[config.mk]
export PLATFORM = asap7
export DESIGN_NAME = led_seq_ctrl
export DESIGN_NICKNAME = d
export VERILOG_FILES = /design/src/rtl/led_seq_ctrl.sv
export SDC_FILE = /design/constraint.sdc
export NUM_CORES = 1
export LEC_CHECK = 0
export BUFFER_PORTS_ARGS = -buffer_cell BUFx2_ASAP7_75t_R
export CAP_MARGIN = 20
export CELL_PAD_IN_SITES_DETAIL_PLACEMENT = 1
export CELL_PAD_IN_SITES_GLOBAL_PLACEMENT = 2
export CORE_MARGIN = 1
export CORE_UTILIZATION = 40
export CORNER = BC
export CTS_BUF_LIST = BUFx8_ASAP7_75t_R BUFx16f_ASAP7_75t_R
export CTS_CLUSTER_DIAMETER = 40
export CTS_CLUSTER_SIZE = 25
export DETAILED_ROUTE_END_ITERATION = 16
export PLACE_DENSITY = 0.83
export SLEW_MARGIN = 40
export SYNTH_ARGS = -nofsm -noshare
export SYNTH_HDL_FRONTEND = slang
export SYNTH_SLANG_ARGS = --single-unit
export TNS_END_PERCENT = 50
[constraint.sdc]
# times in ps, capacitances in fF
create_clock -name clk -period 560 [get_ports clk]
set_clock_uncertainty 20 [all_clocks]
set_input_delay 112 -clock clk [delete_from_list [all_inputs] [get_ports clk]]
set_output_delay 112 -clock clk [all_outputs]
set_load 10 [all_outputs]
[src/rtl/led_seq_ctrl.sv]
// LED sequencer: OFF/ON/BLINK/BURST patterns paced by a CNT_MAX+1 cycle prescaler tick.
// Latency: led updates the cycle after accept. Commands are refused during BURST unless LED_SEQ_ABORT_EN is defined.
module led_seq_ctrl #(
    parameter int CNT_MAX = 1249999,
    parameter int N_LED   = 4
) (
    input  logic             clk,
    input  logic             rst_n,
    input  logic             cmd_valid,
    output logic             cmd_ready,
    input  logic [1:0]       cmd_mode,
    input  logic [N_LED-1:0] cmd_mask,
    input  logic [3:0]       cmd_cnt,
    output logic [N_LED-1:0] led,
    output logic             busy,
    output logic             done
);

    localparam logic [23:0] CNT_TOP = 24'(CNT_MAX);

    typedef enum logic [2:0] {
        S_IDLE,
        S_STEADY,
        S_BLINK,
        S_BURST_ON,
        S_BURST_OFF
    } state_t;

    state_t           state, state_nxt;
    logic [23:0]      pre_cnt;
    logic             tick;
    logic             accept;
    logic [4:0]       pcnt, pcnt_nxt;
    logic [N_LED-1:0] mask_q, mask_nxt;
    logic [N_LED-1:0] led_nxt;
    logic             done_nxt;

    assign busy = (state == S_BURST_ON) || (state == S_BURST_OFF);

`ifdef LED_SEQ_ABORT_EN
    assign cmd_ready = 1'b1;
`else
    assign cmd_ready = !busy;
`endif

    assign accept = cmd_valid && cmd_ready;
    assign tick   = (pre_cnt == CNT_TOP);

    // A new command restarts the phase so its first lit phase is a full period.
    always_ff @(posedge clk or negedge rst_n) begin
        if (!rst_n) begin
            pre_cnt <= '0;
        end else if (accept || tick) begin
            pre_cnt <= '0;
        end else begin
            pre_cnt <= pre_cnt + 24'd1;
        end
    end

    always_ff @(posedge clk or negedge rst_n) begin
        if (!rst_n) begin
            state  <= S_IDLE;
            pcnt   <= '0;
            mask_q <= '0;
            led    <= '0;
            done   <= 1'b0;
        end else begin
            state  <= state_nxt;
            pcnt   <= pcnt_nxt;
            mask_q <= mask_nxt;
            led    <= led_nxt;
            done   <= done_nxt;
        end
    end

    // Accept has priority over a coincident tick.
    always_comb begin
        state_nxt = state;
        pcnt_nxt  = pcnt;
        mask_nxt  = mask_q;
        led_nxt   = led;
        done_nxt  = 1'b0;
        if (accept) begin
            mask_nxt = cmd_mask;
            case (cmd_mode)
                2'd0: begin
                    led_nxt   = '0;
                    state_nxt = S_IDLE;
                end
                2'd1: begin
                    led_nxt   = cmd_mask;
                    state_nxt = S_STEADY;
                end
                2'd2: begin
                    led_nxt   = cmd_mask;
                    state_nxt = S_BLINK;
                end
                default: begin
                    led_nxt   = cmd_mask;
                    pcnt_nxt  = (cmd_cnt == 4'd0) ? 5'd16 : {1'b0, cmd_cnt};
                    state_nxt = S_BURST_ON;
                end
            endcase
        end else if (tick) begin
            case (state)
                S_BLINK: begin
                    led_nxt = led ^ mask_q;
                end
                S_BURST_ON: begin
                    led_nxt   = '0;
                    pcnt_nxt  = pcnt - 5'd1;
                    state_nxt = S_BURST_OFF;
                end
                S_BURST_OFF: begin
                    if (pcnt == 5'd0) begin
                        led_nxt   = '0;
                        done_nxt  = 1'b1;
                        state_nxt = S_IDLE;
                    end else begin
                        led_nxt   = mask_q;
                        state_nxt = S_BURST_ON;
                    end
                end
                default: begin
                    state_nxt = state;
                end
            endcase
        end
    end

endmodule

# Yosys cells after proc, flatten, opt, wreduce, memory -nomap -nowiden
# Cells that the tools add are included.
[word_totals] register_bits=41 inputBits=13 wordCells=51
[op_classes] n_addsub=2 eq_ne=7 muxes=20 bitwise=1 n_reduce_logical=15
[ops] cell="$mux W5" count=5
[ops] cell="$add A24 B1 Y24 const B" count=1
[ops] cell="$eq A24 B21 Y1 const B" count=1
[ops] cell="$mux W24" count=1
[ops] cell="$mux W4" count=4
[ops] cell="$pmux W4 S3" count=1
[ops] cell="$eq A3 B2 Y1 const B" count=2
[ops] cell="$mux W3" count=2
[ops] cell="$pmux W2 S3" count=1
[ops] cell="$pmux W3 S2" count=1
[ops] cell="$logic_not A5 Y1" count=1
[ops] cell="$sub A5 B1 Y5 const B" count=1
[ops] cell="$logic_not A4 Y1" count=1
[ops] cell="$mux W1" count=4
[ops] cell="$reduce_and A2 Y1" count=2
[ops] cell="$reduce_bool A2 Y1" count=2
[ops] cell="$reduce_bool A4 Y1" count=1
[ops] cell="$xor A4 B4 Y4" count=1
[ops] cell="$eq A3 B3 Y1 const B" count=1
[ops] cell="$reduce_and A3 Y1" count=1
[ops] cell="$reduce_bool A3 Y1" count=1
[ops] cell="$reduce_or A3 Y1" count=1
[ops] cell="$eq A2 B1 Y1 const B" count=1
[ops] cell="$eq A2 B2 Y1 const B" count=1
[ops] cell="other kinds (6)" count=7

# Logic depth before layout (Yosys ltp)
# Gate-level depths: netlist of run 1.
[depth] depth_word=6 depth_mapped=8 mapped_depth_nobuf=6

# Least setup slack after synthesis of run 1
# OpenSTA, ideal clock, no wires.
[synth_path] path_kind="reg-to-output" start="register state[0]" end="output port cmd_ready" arrival_time_ps=188.9 path_slack_ps=239.1 path_stages_with_launch=6 path_buffers=1 cell_sequence="DFFASRHQNx1 > INVx1 > OR3x1 > BUFx2 > NAND2x1 > INVx2"
[synth_via] elab_chain_cells=3 elab_cells_between_ends=4 classes_between="eq/ne: 2; reduce/logical: 2"
[synth_rtl] item="start: declaration" line="29" source="state_t state, state_nxt;"
[synth_rtl] item="start signal: assignment" line="68" source="state <= state_nxt;"
[synth_rtl] item="$eq A3 B2 Y1 / $eq A3 B3 Y1 (equally long branches)" line="38" source="assign busy = (state == S_BURST_ON) || (state == S_BURST_OFF);"
[synth_rtl] item="$logic_or A1 B1 Y1 *" line="38"
[synth_rtl] item="named net busy" line="15" source="output logic busy,"
[synth_rtl] item="$logic_not A1 Y1 *" line="43" source="assign cmd_ready = !busy;"
[synth_rtl] item="end: declaration" line="10" source="output logic cmd_ready,"
# Mark *: on every way through the listed nets, which the timed path passes. The rest lies on a longest branch.

# Worst setup path after layout of run 1
[layout_path] start="register state[1]" end="output port cmd_ready"
[layout_via] elab_chain_cells=3 elab_cells_between_ends=4 classes_between="eq/ne: 2; reduce/logical: 2"
[layout_rtl] item="$eq A3 B2 Y1 / $eq A3 B3 Y1 (equally long branches)" line="38"
[layout_rtl] item="$logic_or A1 B1 Y1 *" line="38"
[layout_rtl] item="$logic_not A1 Y1 *" line="43"
# Mark *: on every way between the ends. The rest lies on a longest branch, timed or not.

==> run summary, run 1 <==
combinational share of power: 5.4%
Syn Inst Count: 240
DRC: 0
M2 Usage GRT: 15.2%
register area: 15.5 um2
share of cells above drive strength 1: 26.4%
RSZ-0062 raised after global routing: no
Die W: 11.4 um
Slowest Stage Delay on Critical Path: 50 ps
synthesized-area fraction occupied by xor and xnor cells: 4.51%
H-tree depth: 2
gr busiest metal: M2
total power: 158 uW
Max Freq: 2.83 GHz
largest family of logic cells by synthesized area: simple AND/OR/NAND/NOR gates
Setup TNS Final: 0 ps
hold_buf cts: 0
pins over their slew limit: 0
clock-pin slew on the worst setup and hold paths: 13 ps
outcome: complete, no violations
Global Route Usage Sum: 6.36%
final worst-path cycle share: 63.1%
Die Y-Extent: 11.4 um
final setup vio count: 0
M4 Use GR: 1.32%
first-pass GRT wire length: 1120 um
static leakage: 0.0209 uW
min cycle time layout: 353 ps
nets@finish: 307
Core Region: 86.3 um2
Wirelength per Cell: 1.87 um
slowest CP cell: DFFASRHQNx1
initial drt markers: 41
Hold Vio Cnt, Final: 0
I/O Buffers: 19
Post-DRT Antenna Nets: 0
CTS tree: built
Setup WS pre-CTS: 185 ps
register area share after synthesis: 43.7%
worst hold path type: reg2reg
worst rel slew slack: 59.3%
Crit. End Element: output pin
most frequent cells in the layout: DFFASRHQNx1 (41), TIEHIx1 (41), AND3x1 (27)
drt total wl: 678 um
switching pwr: 46.4 uW
Initial Util: 41.2%
CTS resizes: 0
Final Non-Filler Cells: 363
number of clock sinks: 41
WL M3: 339 um
vias in the first global route: 2396
Filler Cells Inserted: 555
Clock Latency Late Sink: 37 ps
CP arrival: 221 ps
Simple-Gate Fraction of Synth Area: 28.0%
M4 WL post-DR: 42 um
Antenna diodes: 0
maximum vdd drop: 1.53 mV
synthesized area per cell: 0.148 um2
I/O pin count: 20
synth unique cells: 34
critical path peak fanout: 7
Required @ worst endpoint: 428 ps
die area: 131 um2
clock share of power: 52.5%
#FFs+latches synth: 41
area delta synth->final: 14.5%
Post-DP HPWL: 499 um
GR Overflow Total: 0
switch share: 29.4%
Syn. warnings: 1
area fraction in compound gates after synthesis: 18.4%
startpoint types: flop
drt via density: 6.93
M2 Wirelength: 280 um
GPL Wtd Cong: 0.543
Final Util: 47.2%
DR pass1 iterations: 4
Root Driver: BUFx8
vias: 2516
mapped cell area: 35.6 um2
number of post-CTS setup repair buffers: 0
Max Root-Sink Buffers: 2
multi-input logic area: 18.1 um2
total CTS buffers: 5
# rows: 34
Setup CP Type: reg2out
Seq pwr share: 42.1%
worst-path cell chain: INVx1 -> OR3x1 -> NAND2x1 -> INVx2 -> BUFx2
Final WS setup: 207 ps
MaxCap Viol Count: 0
adder-cell area share of the yosys netlist: 0%
placed cells: 355
Internal: 111 uW
grt M3 use: 12.9%
PwrDens: 3880 nW/um2
pin count of the biggest net entering global routing: 42
slew at the pin closest to its max-slew limit: 130 ps
-- stage by stage --
stage               instance area (um2)  hold WS (ps)
finish                             40.7          28.5
detailed placement                 39.6          28.2
global route                       40.7          31.3
global placement                   39.6          28.6
floorplan                          37.3          26.2
CTS                                40.7          28.6
-- cell families (layout without fill, tap and decap cells) --
kind of cell	after synthesis	after routing
and+or+nand+nor	106	106
AOI/OAI and AO/OA	52	52
DFF	41	41
buffers and inverters	30	45
xor gates and xnor gates	10	10
other	1	41
-- worst paths after layout --
path	startpoint	endpoint	slack, ps	cells after the start
min	pre_cnt[6]	pre_cnt[6]	28	2
max reg2reg	state[0]	pre_cnt[20]	215	5
min reg2reg	pre_cnt[6]	pre_cnt[6]	28	2
min in group asynchronous	rst_n	pre_cnt[3]	80	1
max in group asynchronous	rst_n	pre_cnt[16]	416	1
max	state[1]	cmd_ready	207	5
-- power groups by stage --
stage          logic (uW)  registers, uW  clock network [uW]
6_report             8.49           66.5                82.9
4_1_cts              8.47           66.5                84.4
2_1_floorplan        3.83           68.1                   0
5_1_grt              9.14           66.4                86.6
3_3_place_gp         8.46           68.2                   0
3_5_place_dp         8.45           68.2                   0
-- worst max-delay path: cells and delay by family (launching register included) --
family | cells | cell delay [ps]
simple gates | 2 | 70
buf+inv | 3 | 62
flops | 1 | 50
-- routing by layer --
layer  vias to the layer above  part of all wire [%]
M7                           -                     0
M6                           0                     0
M5                           0                   2.4
M4                          16                   6.2
M3                         112                    50
M2                        1442                    41
M1                         946                     -
-- state kept, by name (all words and copies together) (netlist names) --
register / count
pre_cnt: 24
pcnt: 5
led: 4
mask_q: 4
state: 3
done: 1
-- final cells by class --
| type | count | area share [%] |
|---|---|---|
| inverter | 18 | 1.97 |
| timing repair buffer | 19 | 3.40 |
| tap | 68 | 4.87 |
| sequential | 41 | 38.2 |
| tie | 41 | 4.41 |
| multi-input combinational | 168 | 44.5 |
| clock inverter | 3 | 0.501 |
| clock buffer | 5 | 2.15 |
-- synthesized netlist by cell type --
cell	instances	share of area (%)
OR5x1	5	1.6
OR3x4	2	0.74
BUFx3	7	1.7
AND4x1	9	2.6
AO22x1	2	0.74
AND5x1	4	1.3
OR4x1	8	2.3
AO31x2	1	0.66
XNOR2x2	1	0.45
OAI21x1	9	3.0
OA21x2	9	2.6
INVx1	17	2.1
AND3x1	27	6.6
BUFx2	4	0.82
NAND2x1	11	2.7
OR2x2	6	1.5
DFFASRHQNx1	41	44
OR4x2	1	0.33
AO221x1	4	1.6
AND2x2	12	3.0
XOR2x2	9	4.1
AOI21x1	2	0.66
AOI211x1	7	3.4
AND2x4	1	0.41
OA211x2	3	0.98
AO222x2	4	2.0
AND3x2	1	0.29
AO21x1	10	2.5
OR3x1	11	2.7
NOR2x1	8	2.0
BUFx6f	1	0.41
TIEHIx1	1	0.12
AO32x1	1	0.33
INVx2	1	0.16
No activity file was read; power rests on OpenSTA's default activity.
==> inputs of run 2 (changes only) <==
==> constraint.sdc (replaced) <==
# times in ps, capacitances in fF
create_clock -name clk -period 360 [get_ports clk]
set_clock_uncertainty 20 [all_clocks]
set_input_delay 72 -clock clk [delete_from_list [all_inputs] [get_ports clk]]
set_output_delay 72 -clock clk [all_outputs]
set_load 10 [all_outputs]
==> run summary, run 2 (same netlist as run 1, synthesis figures left out) <==
outcome: complete, no violations
first-pass GRT wire length: 1140 um
total CTS buffers: 5
Hold Path Sink: pre_cnt[16]
number of post-CTS setup repair buffers: 0
most frequent cells in the layout: DFFASRHQNx1 (41), TIEHIx1 (41), AND3x1 (27)
vias in the first global route: 2349
startpoint types: flop
GPL Wtd Cong: 0.533
die area: 131 um2
Post-DP HPWL: 502 um
DRC: 0
final worst-path cycle share: 87.2%
Slowest Stage Delay on Critical Path: 50 ps
slew at the pin closest to its max-slew limit: 133 ps
MaxCap Viol Count: 0
I/O Buffers: 19
Top Family by Delay on Critical Path: simple AND/OR/NAND/NOR gates
Die Y-Extent: 11.4 um
nets@finish: 309
pins over their slew limit: 0
critical path peak fanout: 7
Cell Area, Placed: 39.8 um2
Root Driver: BUFx8
max reg flops: 24
static leakage: 0.0211 uW
Seq pwr share: 42.0%
initial drt markers: 110
switch share: 29.7%
RR Endpoint: pre_cnt[14]
DR pass1 iterations: 4
maximum vdd drop: 1.75 mV
pin count of the biggest net entering global routing: 42
Antenna diodes: 0
largest registers: pre_cnt (24), pcnt (5)
Final Cell Area: 40.9 um2
Setup CP Type: reg2out
Hold Vio Cnt, Final: 0
area delta synth->final: 15.0%
FF-to-FF Start: pre_cnt[1]
Max Freq: 3.18 GHz
number of clock sinks: 41
worst hold stages: 1
Global Route Usage Sum: 6.52%
hold_sp: pre_cnt[16]
I/O pin count: 20
Most flops, register: pre_cnt
Max Root-Sink Buffers: 2
slowest CP cell: DFFASRHQNx1
combinational share of power: 5.3%
Clock Latency Late Sink: 38 ps
RSZ-0062 raised after global routing: no
total power: 246 uW
final setup vio count: 0
Initial Util: 41.2%
CP startpoint: state[1]
CTS tree: built
# rows: 34
Crit. End Element: output pin
GR Overflow Total: 0
drt via density: 6.82
share of cells above drive strength 1: 26.9%
Required @ worst endpoint: 268 ps
CP arrival: 222 ps
clock-pin slew on the worst setup and hold paths: 13 ps
Setup TNS Final: 0 ps
R2R depth: 6
flop2flop setup slack: 68 ps
vias: 2490
Die W: 11.4 um
CTS resizes: 0
worst rel slew slack: 58.5%
clock share of power: 52.7%
hold_buf cts: 0
Internal: 173 uW
switching pwr: 73.1 uW
Post-DRT Antenna Nets: 0
H-tree depth: 2
min cycle time layout: 314 ps
PwrDens: 6030 nW/um2
Final WS setup: 46.0 ps
Core Region: 86.3 um2
worst-path cell chain: INVx1 -> OR3x1 -> NAND2x1 -> INVx2 -> BUFx2
Wirelength per Cell: 1.89 um
Bufs and invs on worst path: 3
Setup WS pre-CTS: 74.2 ps
worst hold path type: reg2reg
drt total wl: 690 um
run 2: stage by stage:
stage | instances | hold WS [ps] | util (%)
after floorplan | 280 | 26.2 | -
after global placement | 357 | 29.7 | 46.1
after detailed placement | 357 | 29.7 | 46.1
after CTS | 365 | 30.5 | 47.4
after global routing | 365 | 32.7 | 47.4
final | 365 | 30.4 | 47.4
run 2: final cells by class:
| cell class | count | area [um2] |
|---|---|---|
| fill | 569 | 45.4 |
| inverter | 18 | 0.802 |
| clock buffer | 5 | 0.875 |
| clock inverter | 3 | 0.204 |
| multi-input combinational | 168 | 18.1 |
| sequential | 41 | 15.5 |
| timing repair buffer | 21 | 1.56 |
| tie | 41 | 1.79 |
| tap | 68 | 1.98 |
run 2: worst max-delay path by stage:
stage                  end  depth (start not counted)  slack [ps]
2_1_floorplan    cmd_ready                          5          79
3_3_place_gp   pre_cnt[11]                          6          79
3_5_place_dp   pre_cnt[14]                          6          74
4_1_cts          cmd_ready                          5          45
5_1_grt          cmd_ready                          5          38
6_report         cmd_ready                          5          46
run 2: power by group through the flow:
stage | registers [uW] | clock network, uW | logic (uW)
after global placement | 106 | 0 | 13.1
after global routing | 103 | 137 | 14.1
after CTS | 103 | 132 | 13.1
final | 103 | 130 | 13.2
after floorplan | 106 | 0 | 5.94
after detailed placement | 106 | 0 | 13.1
run 2: routing by layer:
metal / vias up / GRT usage, % / routed length, um
M1: 950 / - / -
M2: 1447 / 15.4 / 287
M3: 74 / 13.0 / 352
M4: 19 / 1.47 / 33
M5: 0 / 1.96 / 17
M6: 0 / 0 / 0
M7: - / 0 / 0
==> inputs of run 3 (changes only) <==
--- a/config.mk
+++ b/config.mk
@@ -16,7 +16,7 @@
 export CTS_CLUSTER_DIAMETER = 40
 export CTS_CLUSTER_SIZE = 25
 export DETAILED_ROUTE_END_ITERATION = 16
-export PLACE_DENSITY = 0.83
+export PLACE_DENSITY_LB_ADDON = 0.1
 export SLEW_MARGIN = 40
 export SYNTH_ARGS = -nofsm -noshare
 export SYNTH_HDL_FRONTEND = slang
==> run summary, run 3 (same netlist as run 1, synthesis figures left out) <==
outcome: complete, no violations
Global Route Usage Sum: 6.66%
Crit. End Element: output pin
Die Y-Extent: 11.4 um
worst rel slew slack: 58.5%
final setup vio count: 0
area delta synth->final: 15.0%
number of clock sinks: 41
first-pass GRT wire length: 1170 um
worst hold path type: reg2reg
I/O Buffers: 19
slowest CP cell: DFFASRHQNx1
Seq pwr share: 42.1%
# rows: 34
register area: 15.5 um2
vias in the first global route: 2462
Post-DP HPWL: 523 um
switch share: 29.6%
CTS tree: built
H-tree depth: 2
pins over their slew limit: 0
Max Freq: 3.19 GHz
Required @ worst endpoint: 268 ps
vias: 2491
drt total wl: 706 um
worst-path cell chain: INVx1 -> OR3x1 -> NAND2x1 -> INVx2 -> BUFx2
Core Region: 86.3 um2
Hold Vio Cnt, Final: 0
startpoint types: flop
Die W: 11.4 um
GR Overflow Total: 0
Max Root-Sink Buffers: 2
Slowest Stage Delay on Critical Path: 51 ps
CTS resizes: 0
M4 WL post-DR: 28 um
GPL Wtd Cong: 0.553
final worst-path cycle share: 87.2%
combinational share of power: 5.4%
highest routed layer: M5
CP arrival: 222 ps
RSZ-0062 raised after global routing: no
clock share of power: 52.6%
maximum vdd drop: 1.87 mV
Antenna diodes: 0
Clock Latency Late Sink: 38 ps
Root Driver: BUFx8
largest registers: pre_cnt (24), pcnt (5)
DR pass1 iterations: 2
share of cells above drive strength 1: 26.9%
total CTS buffers: 5
MaxCap Viol Count: 0
drt via density: 6.82
WL M3: 357 um
hold slack: 28.8 ps
Wirelength per Cell: 1.93 um
most frequent cells in the layout: DFFASRHQNx1 (41), TIEHIx1 (41), AND3x1 (27)
pin count of the biggest net entering global routing: 42
critical path peak fanout: 7
hold_buf cts: 0
Filler Cells Inserted: 575
Most flops, register: pre_cnt
Internal: 173 uW
PwrDens: 6010 nW/um2
clock-pin slew on the worst setup and hold paths: 14 ps
Final Util: 47.4%
die area: 131 um2
R2R depth: 5
initial drt markers: 40
multi-input logic area: 18.1 um2
slew at the pin closest to its max-slew limit: 133 ps
I/O pin count: 20
M2 Wirelength: 305 um
DRC: 0
Setup CP Type: reg2out
max reg flops: 24
static leakage: 0.0211 uW
switching pwr: 72.7 uW
Post-DRT Antenna Nets: 0
nets@finish: 309
min cycle time layout: 314 ps
number of post-CTS setup repair buffers: 0
Setup TNS Final: 0 ps
Initial Util: 41.2%
worst hold stages: 2
-- run 3: area by class of cell --
type | count | area share [%]
clock buffers | 5 | 2.14
clock inverters | 3 | 0.499
inverters | 18 | 1.96
multi-input cells | 168 | 44.3
flip-flops and latches | 41 | 38.0
well taps | 68 | 4.85
tie cells | 41 | 4.39
repair buffers | 21 | 3.82
-- run 3: worst max-delay path: cells and delay by family (launching register included) --
family | cells | cell delay [ps]
and+or+nand+nor | 2 | 70
DFF | 1 | 51
buffers and inverters | 3 | 62
-- run 3: layer usage --
| layer | global-route usage, % | up-vias |
|---|---|---|
| M2 | 15.8 | 1461 |
| M4 | 1.41 | 13 |
| M5 | 1.74 | 0 |
| M7 | 0 | - |
| M6 | 0 | 0 |
| M1 | - | 950 |
| M3 | 13.6 | 67 |
-- run 3: metrics by stage --
step,instances,total power (uW),worst slack [ps],cell area (um2)
floorplan,280,112,79.1,37.3
global placement,357,119,67.3,39.8
detailed placement,357,119,62.0,39.8
CTS,365,247,44.5,40.9
global route,365,252,36.7,40.9
finish,365,246,46.0,40.9
-- run 3: worst paths after layout --
check / from / endpoint / slack (ps)
setup reg to reg: pre_cnt[1] / pre_cnt[20] / 61
max in group asynchronous: rst_n / state[2] / 255
setup / recovery: state[0] / cmd_ready / 46
hold / removal: pre_cnt[6] / pre_cnt[6] / 29
hold reg to reg: pre_cnt[6] / pre_cnt[6] / 29
min in group asynchronous: rst_n / pre_cnt[3] / 38
-- run 3: power by group through the flow --
stage                     clock network (uW)  registers, uW  logic [uW]
after floorplan                            0            106        5.94
after global placement                     0            106        13.1
after detailed placement                   0            106        13.1
after CTS                                131            104        13.1
after global routing                     134            103        14.2
final                                    129            103        13.2
